<file path="config.mk">
export PLATFORM = ihp-sg13g2
export DESIGN_NAME = threshold_monitor_16bit
export DESIGN_NICKNAME = d
export VERILOG_FILES = /design/src/rtl/threshold_monitor_16bit.sv
export SDC_FILE = /design/constraint.sdc
export NUM_CORES = 1
export LEC_CHECK = 0
export BUFFER_PORTS_ARGS = -buffer_cell sg13g2_buf_1
export CAP_MARGIN = 15
export CORE_AREA = 20 20 122 95
export DETAILED_ROUTE_END_ITERATION = 6
export DIE_AREA = 0 0 142 115
export HOLD_SLACK_MARGIN = 0.08
export MAX_ROUTING_LAYER = Metal4
export PLACE_DENSITY_LB_ADDON = 0.05
export SETUP_SLACK_MARGIN = 0.2
export SLEW_MARGIN = 20
export SYNTH_ARGS = -nofsm -noshare
export SYNTH_HDL_FRONTEND = slang
export SYNTH_SLANG_ARGS = --single-unit
export TNS_END_PERCENT = 10
</file>
<file path="constraint.sdc">
create_clock -name clk -period 2.5 [get_ports clk]
set_input_delay 0.625 -clock clk [delete_from_list [all_inputs] [get_ports clk]]
set_output_delay 0.625 -clock clk [all_outputs]
set_load 0.02 [all_outputs]
</file>
<file path="src/rtl/threshold_monitor_16bit.sv">
// threshold_monitor_16bit: classifies samples against thr_lo/thr_hi, debounces and commits a zone.
// Ports: clk, rst (sync active-high); sample_valid/sample in; thr_hi/thr_lo thresholds;
// clear_count zeroes event_count; zone/zone_valid committed zone; change_pulse one-cycle
// commit-change strobe; event_count saturating change count.
// THRESHOLD_MONITOR_STICKY_EN adds sticky seen_above/seen_below outputs.
module threshold_monitor_16bit #(
  parameter int WIDTH    = 16,
  parameter int DEBOUNCE = 4
) (
  input  logic             clk,
  input  logic             rst,
  input  logic             sample_valid,
  input  logic [WIDTH-1:0] sample,
  input  logic [WIDTH-1:0] thr_hi,
  input  logic [WIDTH-1:0] thr_lo,
  input  logic             clear_count,
`ifdef THRESHOLD_MONITOR_STICKY_EN
  output logic             seen_above,
  output logic             seen_below,
`endif
  output logic [1:0]       zone,
  output logic             zone_valid,
  output logic             change_pulse,
  output logic [15:0]      event_count
);
  localparam int CW = $clog2(DEBOUNCE + 1);
  localparam logic [1:0] BELOW = 2'b00, INSIDE = 2'b01, ABOVE = 2'b10;
  localparam logic [CW-1:0] RUN_MAX = CW'(DEBOUNCE);
  logic [1:0]    r_cand;
  logic [CW-1:0] r_run;
  logic [1:0]    w_raw;
  logic [CW-1:0] w_run_next;
  logic          w_commit;
  logic          w_change;
  always_comb begin
    w_raw      = (sample > thr_hi) ? ABOVE : (sample < thr_lo) ? BELOW : INSIDE;
    w_run_next = (w_raw != r_cand) ? CW'(1) : (r_run == RUN_MAX) ? r_run : r_run + 1'b1;
    w_commit   = sample_valid && (w_run_next == RUN_MAX);
    // the committed zone is always the raw class: a commit implies raw == new candidate
    w_change   = w_commit && (!zone_valid || (w_raw != zone));
  end
  always_ff @(posedge clk) begin
    if (rst) begin
      r_cand       <= INSIDE;
      r_run        <= '0;
      zone         <= INSIDE;
      zone_valid   <= 1'b0;
      change_pulse <= 1'b0;
      event_count  <= '0;
    end else begin
      if (sample_valid) begin
        r_cand <= w_raw;
        r_run  <= w_run_next;
      end
      if (w_commit) begin
        zone       <= w_raw;
        zone_valid <= 1'b1;
      end
      change_pulse <= w_change;
      event_count  <= clear_count ? {15'd0, w_change} :
                      (w_change && event_count != 16'hFFFF) ? event_count + 16'd1 : event_count;
    end
  end
`ifdef THRESHOLD_MONITOR_STICKY_EN
  always_ff @(posedge clk) begin
    if (rst) begin
      seen_above <= 1'b0;
      seen_below <= 1'b0;
    end else begin
      seen_above <= (w_commit && w_raw == ABOVE) || (seen_above && !clear_count);
      seen_below <= (w_commit && w_raw == BELOW) || (seen_below && !clear_count);
    end
  end
`endif
endmodule

</file>
### After elaboration in Yosys (flattened, before gate mapping)

Index checks and enable logic that the tools add are counted.

* input bits: 52
* word-level logic and storage cells: 29
* output and inout bits: 20
* register bits after elaboration: 25

* muxes and demuxes: 6
* reductions and logical operators: 7
* magnitude comparators: 2
* equal/unequal tests: 5
* add/sub/neg operators: 2

Operators by type and width (number)
* 16-bit by 1-bit adder with 16-bit output, second input constant: 1
* 16-bit greater-than comparator: 1
* 16-bit < comparator: 1
* 16-bit != test, second input constant: 1
* 3-bit equality test, second input constant: 2
* 3-bit two-way mux: 2
* 2-bit != test: 2
* 3-bit by 1-bit adder with 3-bit output, second input constant: 1
* 1-bit logical AND: 3
* 1-bit two-way mux: 3
* 2-bit two-way mux: 1
* 2-bit nonzero test: 1
* 2-bit OR reduction: 1
* 1-bit zero test: 1
* 1-bit logical OR: 1

### Depth between registers and ports, before layout

Gate-level depths: netlist (run 1).

* depth after elaboration: 11
* gate-level depth with buffers: 12
* mapped depth without buffers: 10

### Worst setup path after synthesis (run 1)

No wires, ideal clock.

* kind: input-to-reg
* from: in thr_lo[0]
* to: reg event_count[13]
* stages on the path: 10
* arrival: 2.184 ns
* setup time: 0.141 ns
* buffers on the path: 0
* data required time: 2.359 ns
* path slack: 0.175 ns
* cells stage by stage: nor2b_2 -> a221oi_1 -> a221oi_1 -> o21ai_1 -> a221oi_1 -> a221oi_1 -> or4_1 -> a221oi_1 -> nand3_1 -> a221oi_1

* cells in the longest elaborated chain, start to end: 9
* elaborated cells on any way between the ends: 11
* classes of those cells: order compare (1); eq/ne (3); mux (3); reduce/logical (4)

Ends and longest elaborated chain
* start, declared: line 15 `input logic [WIDTH-1:0] thr_lo,`
* 16-bit < comparator *: line 36 `w_raw = (sample > thr_hi) ? ABOVE : (sample < thr_lo) ? BELOW : INSIDE;`
* 1-bit two-way mux *: line 36
* 2-bit two-way mux *: line 36
* 2-bit != test: line 37 `w_run_next = (w_raw != r_cand) ? CW'(1) : (r_run == RUN_MAX) ? r_run : r_run + 1'b1;`
* 3-bit two-way mux: line 37
* 3-bit equality test: line 38 `w_commit = sample_valid && (w_run_next == RUN_MAX);`
* 1-bit logical AND: line 38
* 1-bit logical AND *: line 40 `w_change = w_commit && (!zone_valid || (w_raw != zone));`
* 1-bit logical AND *: line 61 `(w_change && event_count != 16'hFFFF) ? event_count + 16'd1 : event_count;`
* end signal, assigned: line 60 `event_count <= clear_count ? {15'd0, w_change} :`
* end, declared: line 24 `output logic [15:0] event_count`

Mark *: on every way between the ends. The rest lies on a longest branch, timed or not.
A chain may end at the register's enable or synchronous reset.

### Worst setup path in the final report (run 1)

* from: in sample[3]
* to: reg event_count[13]

* cells in the longest elaborated chain, start to end: 9
* elaborated cells on any way between the ends: 12
* classes of those cells: order compare (2); eq/ne (3); mux (3); reduce/logical (4)

Ends and longest elaborated chain
* start, declared: line 13 `input logic [WIDTH-1:0] sample,`
* 16-bit < comparator: line 36
* 1-bit two-way mux: line 36
* 2-bit two-way mux *: line 36
* 2-bit != test: line 37
* 3-bit two-way mux: line 37
* 3-bit equality test: line 38
* 1-bit logical AND: line 38
* 1-bit logical AND *: line 40
* 1-bit logical AND *: line 61

Marks and branches as above.

==> summary by stage, run 1 <==
Placed design
The HPWL after detailed placement is 6750 µm. The count of port buffers added during placement is 71. The congestion estimate from routability-driven global placement came to 0.660.

Setup path
On the critical path the largest part of the delay comes from compound AO/OA/AOI/OAI gates. STA puts the critical path data required time at around 2.5 ns. The critical path arrival is 2.35 ns. The number of buffer and inverter stages on the critical path is 2. The slowest stage cell on the critical path is sg13g2_or4_1. Among the stages of the critical path, the cell type that occurs most often is sg13g2_a221oi_1. Walking the worst path, the cells encountered are buf_1 > xor2_1 > a221oi_1 > a22oi_1 > o21ai_1 > o21ai_1 > nand3b_1 > or4_1 > a221oi_1 > buf_2 > nand3_1 > a221oi_1.

The largest stage delay on the critical path is 0.24 ns. STA classifies the critical path endpoint as a flop. STA classifies the critical path startpoint as an input port. The type of the worst setup path is input port to flop. In this run the worst path has a maximum fanout of 6.

Pwr
The proportion of total power due to net switching is 19.6%. The analysis attributes to cell leakage a power of roughly 170 nW. The share of power burned in the clock network is 18.9%. For this design the ratio of total power to cell area is 175 nW/µm². The switching power is 0.169 mW. Internal power comes to ~0.69 mW. The part of the power in registers is a little over three fifths. VDD sags by at most 1.62 mV. The part of the total power dissipated in combinational logic is 17.9%.

Logic synthesis
A synthesized cell averages roughly 13 µm². Sequential elements use 33.0% of the synthesized area. The Yosys warning count is 1. After synthesis, the share of cell area in mux cells is 0.978%. The synthesized netlist devotes 5.47% of its cell area to XOR and XNOR gates. The post-synthesis compound-gate area fraction is 22.8%. The summed instance area of the synthesized netlist is roughly 3700 µm². The synthesized flop and latch total is 25. The largest family of logic cells by synthesized area is simple AND/OR/NAND/NOR gates.

The cell count after synthesis came out at between 200 and 300. For this run, the leading register cell type out of synthesis is sg13g2_dfrbpq_1. The number of distinct library cell variants in the gate-level netlist after synthesis is 34. The post-synthesis simple-gate area fraction is between 30% and 40%.

Detailed routing
The routed layout has 2279 vias. The mean number of vias per cell is 5.31. The DRC violation count after routing is 0. The final layout contains routed wiring with a total length of 8390 µm.

The DRC violation total after the first TritonRoute iteration is a little over 80. After detailed routing, the average wire length per cell comes to between 15 and 20 µm. The number of nets with antenna violations after detailed routing is 0.

The iteration count of the initial detailed-routing pass is 4.

STA
The worst pin sits at a relative slew slack of 87.9%. The highest attainable clock frequency is 433 MHz. Setup violations remaining at the end of the flow were counted as 0. Setup repair after global routing could not meet its margin everywhere. The tightest hold path in the finished design has a slack of 0.319 ns. The count of pins over their slew limit is 0. For the finished layout, the period the worst path requires is 2.31 ns. Between clock sinks in the finished design, the worst skew comes to 0.00193 ns. The number of endpoints with negative hold slack in the final report came to 0. The transition at the pin with the smallest max-transition slack is 0.303 ns. Dividing the final minimum period by the clock period gives 92.4%.

The max-fanout violation count came to 0.

Clocking
The worst-case clock buffer depth is 2. TritonCTS built the clock tree. The buffer type at the clock tree root is sg13g2_buf_4. The H-tree was split into 2 levels. The later-pin clock latency in the skew report is 0.19 ns.

The number of buffers created by CTS is 5. After clock tree synthesis, the clock-pin slew on the worst setup and hold paths is 0.05 ns. The clock sink count is 25.

GRT
Entering global routing, the biggest net connects 9 pins. After global routing the overflow that remains totals 0. The initial antenna violation count was 0. Global routing consumed, over all layers together, about 10% of the routing resources. The via count of the first global-routing pass came to 2389. The wire length of the first global-routing pass is about 13000 µm.

Job
The max-cap violation count is 0.

Final layout
For this run, the share of the core covered by cells in the final layout is 67.3%. Leaving out fill and tap cells, the most frequent cell in the layout is sg13g2_buf_1. Leaving out fill and tap cells, the most frequent cells in the layout are 107 x sg13g2_buf_1, 34 x sg13g2_inv_1, 33 x sg13g2_a21oi_1. Cells with a size suffix above 1 make up 6.29% of the layout.

0 antenna diodes ended up in the layout. Counting the fill cells in the layout gives 395. From synthesis to final layout, the design area changed by 32.6%.

The final layout net count is 480.

Outcome
The flow ran to the end, and the final reports show no timing, DRC or antenna violations.

Die
The row count is 19. The number of tapcells is 0. The overall die height is 115 µm. The die is 142 µm wide. The area of the core region is 7310 µm². The number of primary I/O pins is 72. The area of the die is about 16000 µm². Once the floorplan was initialized, standard cells occupied 50.8% of the core.

Min path
The tightest min-delay check is of the flop to flop type.
logic make-up after synthesis:
kind of cell | Yosys count
AND/OR/NAND/NOR | 126
multiplexers | 2
other | 1
flip-flops | 25
AO/OA/AOI/OAI | 80
XOR/XNOR | 14
buffers and inverters | 37
power by group through the flow:
stage	logic, mW	registers [mW]	clock network, mW
floorplan	0.0794	0.549	0
global placement	0.127	0.550	0
detailed placement	0.130	0.550	0
CTS	0.139	0.542	0.169
global route	0.173	0.542	0.182
finish	0.154	0.542	0.163
synth_stat cells, types with 4 or more instances:
cell type	count	area, µm²
sg13g2_a21oi_1	33	299
sg13g2_inv_1	31	169
sg13g2_dfrbpq_1	25	1220
sg13g2_nor2b_1	22	200
sg13g2_nand3_1	18	163
sg13g2_o21ai_1	18	163
sg13g2_nand2_1	16	116
sg13g2_nor2_1	16	116
sg13g2_nand2b_1	15	136
sg13g2_a21o_1	13	165
sg13g2_a221oi_1	12	174
sg13g2_and2_1	10	90.7
sg13g2_xnor2_1	7	102
sg13g2_xor2_1	7	102
sg13g2_nor3_1	6	54.4
sg13g2_a22oi_1	4	43.4
sg13g2_and4_1	4	58.1
sg13g2_nand4_1	4	43.5
sg13g2_nor4_1	4	43.5
registers in the layout, indices dropped and copies added (netlist names):
name	count
zone_valid	1
event_count	16
r_run	3
change_pulse	1
r_cand	2
zone	2
stage by stage:
stage          setup slack, ns  instances  setup TNS (ns)  total power [mW]  area (µm²)
2_1_floorplan            0.220        309               0             0.629        3890
3_3_place_gp            0.0545        400               0             0.676        4580
3_5_place_dp           -0.0350        400          -0.269             0.680        4580
4_1_cts                  0.202        419               0             0.850        4750
5_1_grt               -0.00690        429        -0.00690             0.897        4920
6_report                 0.189        429               0             0.859        4920
layer usage:
| layer | vias up | routed length, µm | track usage, % |
|---|---|---|---|
| Metal1 | 1279 | - | - |
| Metal2 | 984 | 4460 | 17.8 |
| Metal3 | 16 | 3880 | 11.7 |
| Metal4 | 0 | 44 | 0 |
| Metal5 | - | 0 | - |
worst paths after layout:
| kind | to | from | slack (ns) | cells after the start |
|---|---|---|---|---|
| hold / removal | zone[1] | zone[1] | 0.32 | 2 |
| hold reg to reg | zone[1] | zone[1] | 0.32 | 2 |
| setup reg to reg | event_count[4] | event_count[1] | 0.53 | 12 |
| setup / recovery | event_count[13] | sample[3] | 0.19 | 12 |
tightest hold or removal path, delay by kind of cell (launching register included):
kind,cells,cell delay (ns)
and+or+nand+nor,1,0.04
DFF,1,0.19
AOI/OAI and AO/OA,1,0.06
area by class of cell:
| cell class | instances | area, µm² | area share (%) |
|---|---|---|---|
| multi-input combinational | 222 | 2290 | 46.6 |
| clock inverter | 3 | 16.3 | 0.332 |
| inverter | 33 | 194 | 3.95 |
| timing repair buffer | 116 | 938 | 19.1 |
| tie | 25 | 181 | 3.69 |
| sequential | 25 | 1220 | 24.9 |
| clock buffer | 5 | 72.6 | 1.47 |
what timing repair did:
action                                 CTS  global route
setup buffers                           11            10
cloned                                   0             0
pin swaps                                6            10
endpoints found under the hold margin    0             0
hold buffers                             0             0
setup endpoints to repair               13            21
resized for setup                        0            12
Note: power is estimated with default switching activity, not from simulation.
==> inputs of run 2 (changes only) <==
--- a/config.mk
+++ b/config.mk
@@ -7,9 +7,9 @@
 export LEC_CHECK = 0
 export BUFFER_PORTS_ARGS = -buffer_cell sg13g2_buf_1
 export CAP_MARGIN = 15
-export CORE_AREA = 20 20 122 95
+export CORE_AREA = 22 22 124 97
 export DETAILED_ROUTE_END_ITERATION = 6
-export DIE_AREA = 0 0 142 115
+export DIE_AREA = 0 0 146 119
 export HOLD_SLACK_MARGIN = 0.08
 export MAX_ROUTING_LAYER = Metal4
 export PLACE_DENSITY_LB_ADDON = 0.05
==> constraint.sdc (replaced) <==
create_clock -name clk -period 2.15 [get_ports clk]
set_input_delay 0.1075 -clock clk [delete_from_list [all_inputs] [get_ports clk]]
set_output_delay 0.1075 -clock clk [all_outputs]
set_load 0.02 [all_outputs]
==> run 2 against run 1 <==
  * First-iteration DRC count rose by 33%
  * Clock skew rose by 0.0026 ns
  * Sequential power up 16%
  * Combinational power increased by 3%
  * Cell area fell by 3.2%
  * Hold slack got worse by 0.17 ns
  * Largest power group unchanged
==> summary by stage, run 2 (synthesized netlist as in run 1, its figures left out) <==
Outcome
Status: complete, no violations (unchanged).

STA
The worst-case clock skew is 0.00452 ns (was 0.00193 ns). The number of endpoints with negative hold slack in the final report came to 0 (unchanged). The minimum clock period is 1.84 ns. RSZ-0062 raised after global routing: true (unchanged).

The final setup violation count is 0 (unchanged). The ratio of final minimum period to clock period is 85.7%. The aggregate negative setup slack is 0 ns (unchanged). The highest attainable clock frequency is 543 MHz. The setup slack after layout is 0.307 ns (was 0.189 ns). The tightest slew margin relative to the limit is 88.3% (was 87.9%).

The max-fanout violation count is 0 (unchanged). The transition at the pin with the smallest max-transition slack came to 0.294 ns (was 0.303 ns). The count of pins over their slew limit is 0 (unchanged).

Setup path
The maximum fanout count along the critical path is 6 (unchanged). The worst path required time is 2.22 ns (was 2.54 ns). The category of the worst setup path launch point is a flop (was input port). The endpoint type of the worst setup path was a flop (unchanged).

The critical path arrival is 1.91 ns (was 2.35 ns). The type of the worst setup path was flop to flop (was input port to flop).

Clocking
The count of H-tree levels built during CTS is 2 (unchanged). The number of buffers created by CTS was 5 (unchanged). The later-pin clock latency in the skew report was 0.20 ns (was 0.19 ns). The worst-case clock buffer depth was 2 (unchanged). The clock tree from TritonCTS was done (unchanged). The hold-fix buffer count after cts is 0 (unchanged). The clock sink count is 25 (unchanged). The buffer type at the clock tree root is sg13g2_buf_4 (unchanged).

The clock-pin slew on the worst setup and hold paths is 0.05 ns (about the same).

Final layout
The antenna diode count was 0 (unchanged). Top flop regs: event_count: 16 flops, r_run: 3 flops (unchanged). The combined area of the multi-input logic cells is 2270 µm² (was 2290 µm²). The final core utilization is 65.2% (was 67.3%). The share of final-layout standard cells stronger than drive strength 1 is 5.00% (was 6.29%). The area growth from synthesis to layout was 28.3% (was 32.6%). The sequential standard cell area is 1220 µm² (unchanged).

The commonest non-fill, non-tap cell in the layout is sg13g2_buf_1 (unchanged). The flip-flop count of the largest register, all copies and words added came to 16 (unchanged). The post-route standard cell area excluding fillers is 4760 µm² (was 4920 µm²). The total of fill cells in the finished design is 430 (was 395). Most frequent cells in the layout: 102 x sg13g2_buf_1, 34 x sg13g2_inv_1, 33 x sg13g2_a21oi_1 (was 107 x sg13g2_buf_1, 34 x sg13g2_inv_1, 33 x sg13g2_a21oi_1). The final layout net count is 471 (was 480). The register bank with the most flops is event_count (unchanged). The number of standard cells in the final layout excluding fillers is 420 (was 429).

Placed design
The instance area at placement is 4510 µm² (was 4580 µm²). The count of port buffers added during placement is 71 (unchanged). The number of cells in the design after placement is 391 (was 400).

The pre-CTS worst setup slack came to 0.0472 ns (was -0.0350 ns). The weighted congestion at the end of routability-driven global placement is 0.667 (was 0.660). The HPWL after detailed placement is 6830 µm (was 6750 µm).

Pwr
The switching power was 0.193 mW (was 0.169 mW). The part of the power in registers is 64.1% (was 63.1%). The worst voltage drop across the vdd grid is 3.38 mV (was 1.62 mV). The total power divided by cell area is 207 nW/µm² (was 175 nW/µm²). The share of power burned in the clock network is 19.7% (was 18.9%). The cell internal power dissipation was 0.790 mW (was 0.690 mW).

The proportion of total power due to net switching is 19.7% (was 19.6%). The part of the total power dissipated in combinational logic came to 16.2% (was 17.9%). The standby leakage power was 172 nW (was 169 nW).

Detailed routing
The mean number of vias per cell is 5.37 (was 5.31). The number of nets with antenna violations after detailed routing is 0 (unchanged). The final routed wirelength across all metal layers is 8300 µm (was 8390 µm).

The iteration count of the initial detailed-routing pass was 4 (unchanged). The count of vias placed by the detailed router is 2257 (was 2279). The DRC violation count after routing came to 0 (unchanged). The DRC violation total after the first TritonRoute iteration is 109 (was 82). The routed wirelength normalized by instance count is 19.8 µm (was 19.6 µm).

Die
The number of primary I/O pins came to 72 (unchanged). The initial standard-cell utilization of the core came to 50.8% (unchanged). The row count was 19 (unchanged). The area of the core region is 7310 µm² (unchanged). The area of the die is 17400 µm² (was 16300 µm²). The number of tapcells came to 0 (unchanged). The die extent in x came to 146 µm (was 142 µm). The overall die height is 119 µm (was 115 µm).

GRT
The via count of the first global-routing pass is 2339 (was 2389). The residual overflow from global routing is 0 (unchanged). The pin count of the biggest net entering global routing is 9 (unchanged). The global-route total usage across every layer is 8.97% (was 10.1%).

The wire length of the first global-routing pass is 13000 µm (was 13400 µm). The initial antenna violation count is 0 (unchanged).

Min path
The class of the tightest hold or removal check is input port to flop (was flop to flop).

Job
The max-cap violation count is 0 (unchanged).
## run 2: final cells by class
cell class                 count  share of cell area (%)
multi-input combinational    222                    47.6
sequential                    25                    25.7
timing repair buffer         107                    16.9
inverter                      33                    4.08
tie                           25                    3.81
clock buffer                   5                    1.52
clock inverter                 3                   0.343
## run 2: path summary, 6_finish.rpt
| check | startpoint | endpoint | slack [ns] | cells after the start |
|---|---|---|---|---|
| setup / recovery | event_count[3] | event_count[6] | 0.31 | 12 |
| hold / removal | sample_valid | r_run[2] | 0.15 | 3 |
| setup reg to reg | event_count[3] | event_count[6] | 0.31 | 12 |
| hold reg to reg | event_count[0] | event_count[0] | 0.33 | 2 |
## run 2: metrics by stage
stage                     hold WS, ns  total power [mW]
after floorplan                 0.160             0.731
after global placement          0.306             0.784
after detailed placement        0.319             0.788
after CTS                       0.139             0.983
after global routing            0.149              1.03
final                           0.149             0.984
## run 2: power groups by stage
stage	Clock [mW]	Sequential [mW]	Combinational (mW)
after global routing	0.221	0.629	0.181
final	0.194	0.630	0.159
after detailed placement	0	0.639	0.149
after CTS	0.203	0.630	0.150
after floorplan	0	0.639	0.0923
after global placement	0	0.639	0.145
## run 2: critical path, cell delays in order, from the launching register on
cell and delay [ns]:
sg13g2_dfrbpq_1 0.21, sg13g2_and4_1 0.19, sg13g2_and4_2 0.19, sg13g2_and4_2 0.22
sg13g2_and4_2 0.19, sg13g2_nand3_1 0.10, sg13g2_and2_1 0.10, sg13g2_o21ai_1 0.04
sg13g2_a221oi_1 0.06, sg13g2_buf_2 0.12, sg13g2_buf_1 0.10, sg13g2_a21o_1 0.12
sg13g2_a21oi_1 0.06
## run 2: routing by layer
metal	share of wire, %	global-route usage, %	routed length (µm)	vias to the layer above
Metal5	0	-	0	-
Metal4	1.8	0	151	0
Metal3	47	11.3	3940	30
Metal2	51	14.7	4220	969
Metal1	-	-	-	1258
## run 2: timing repair
action | CTS | global route
endpoints found under the setup margin | 9 | 15
setup buffers | 0 | 21
pin swaps | 1 | 14
gates resized for setup | 1 | 3
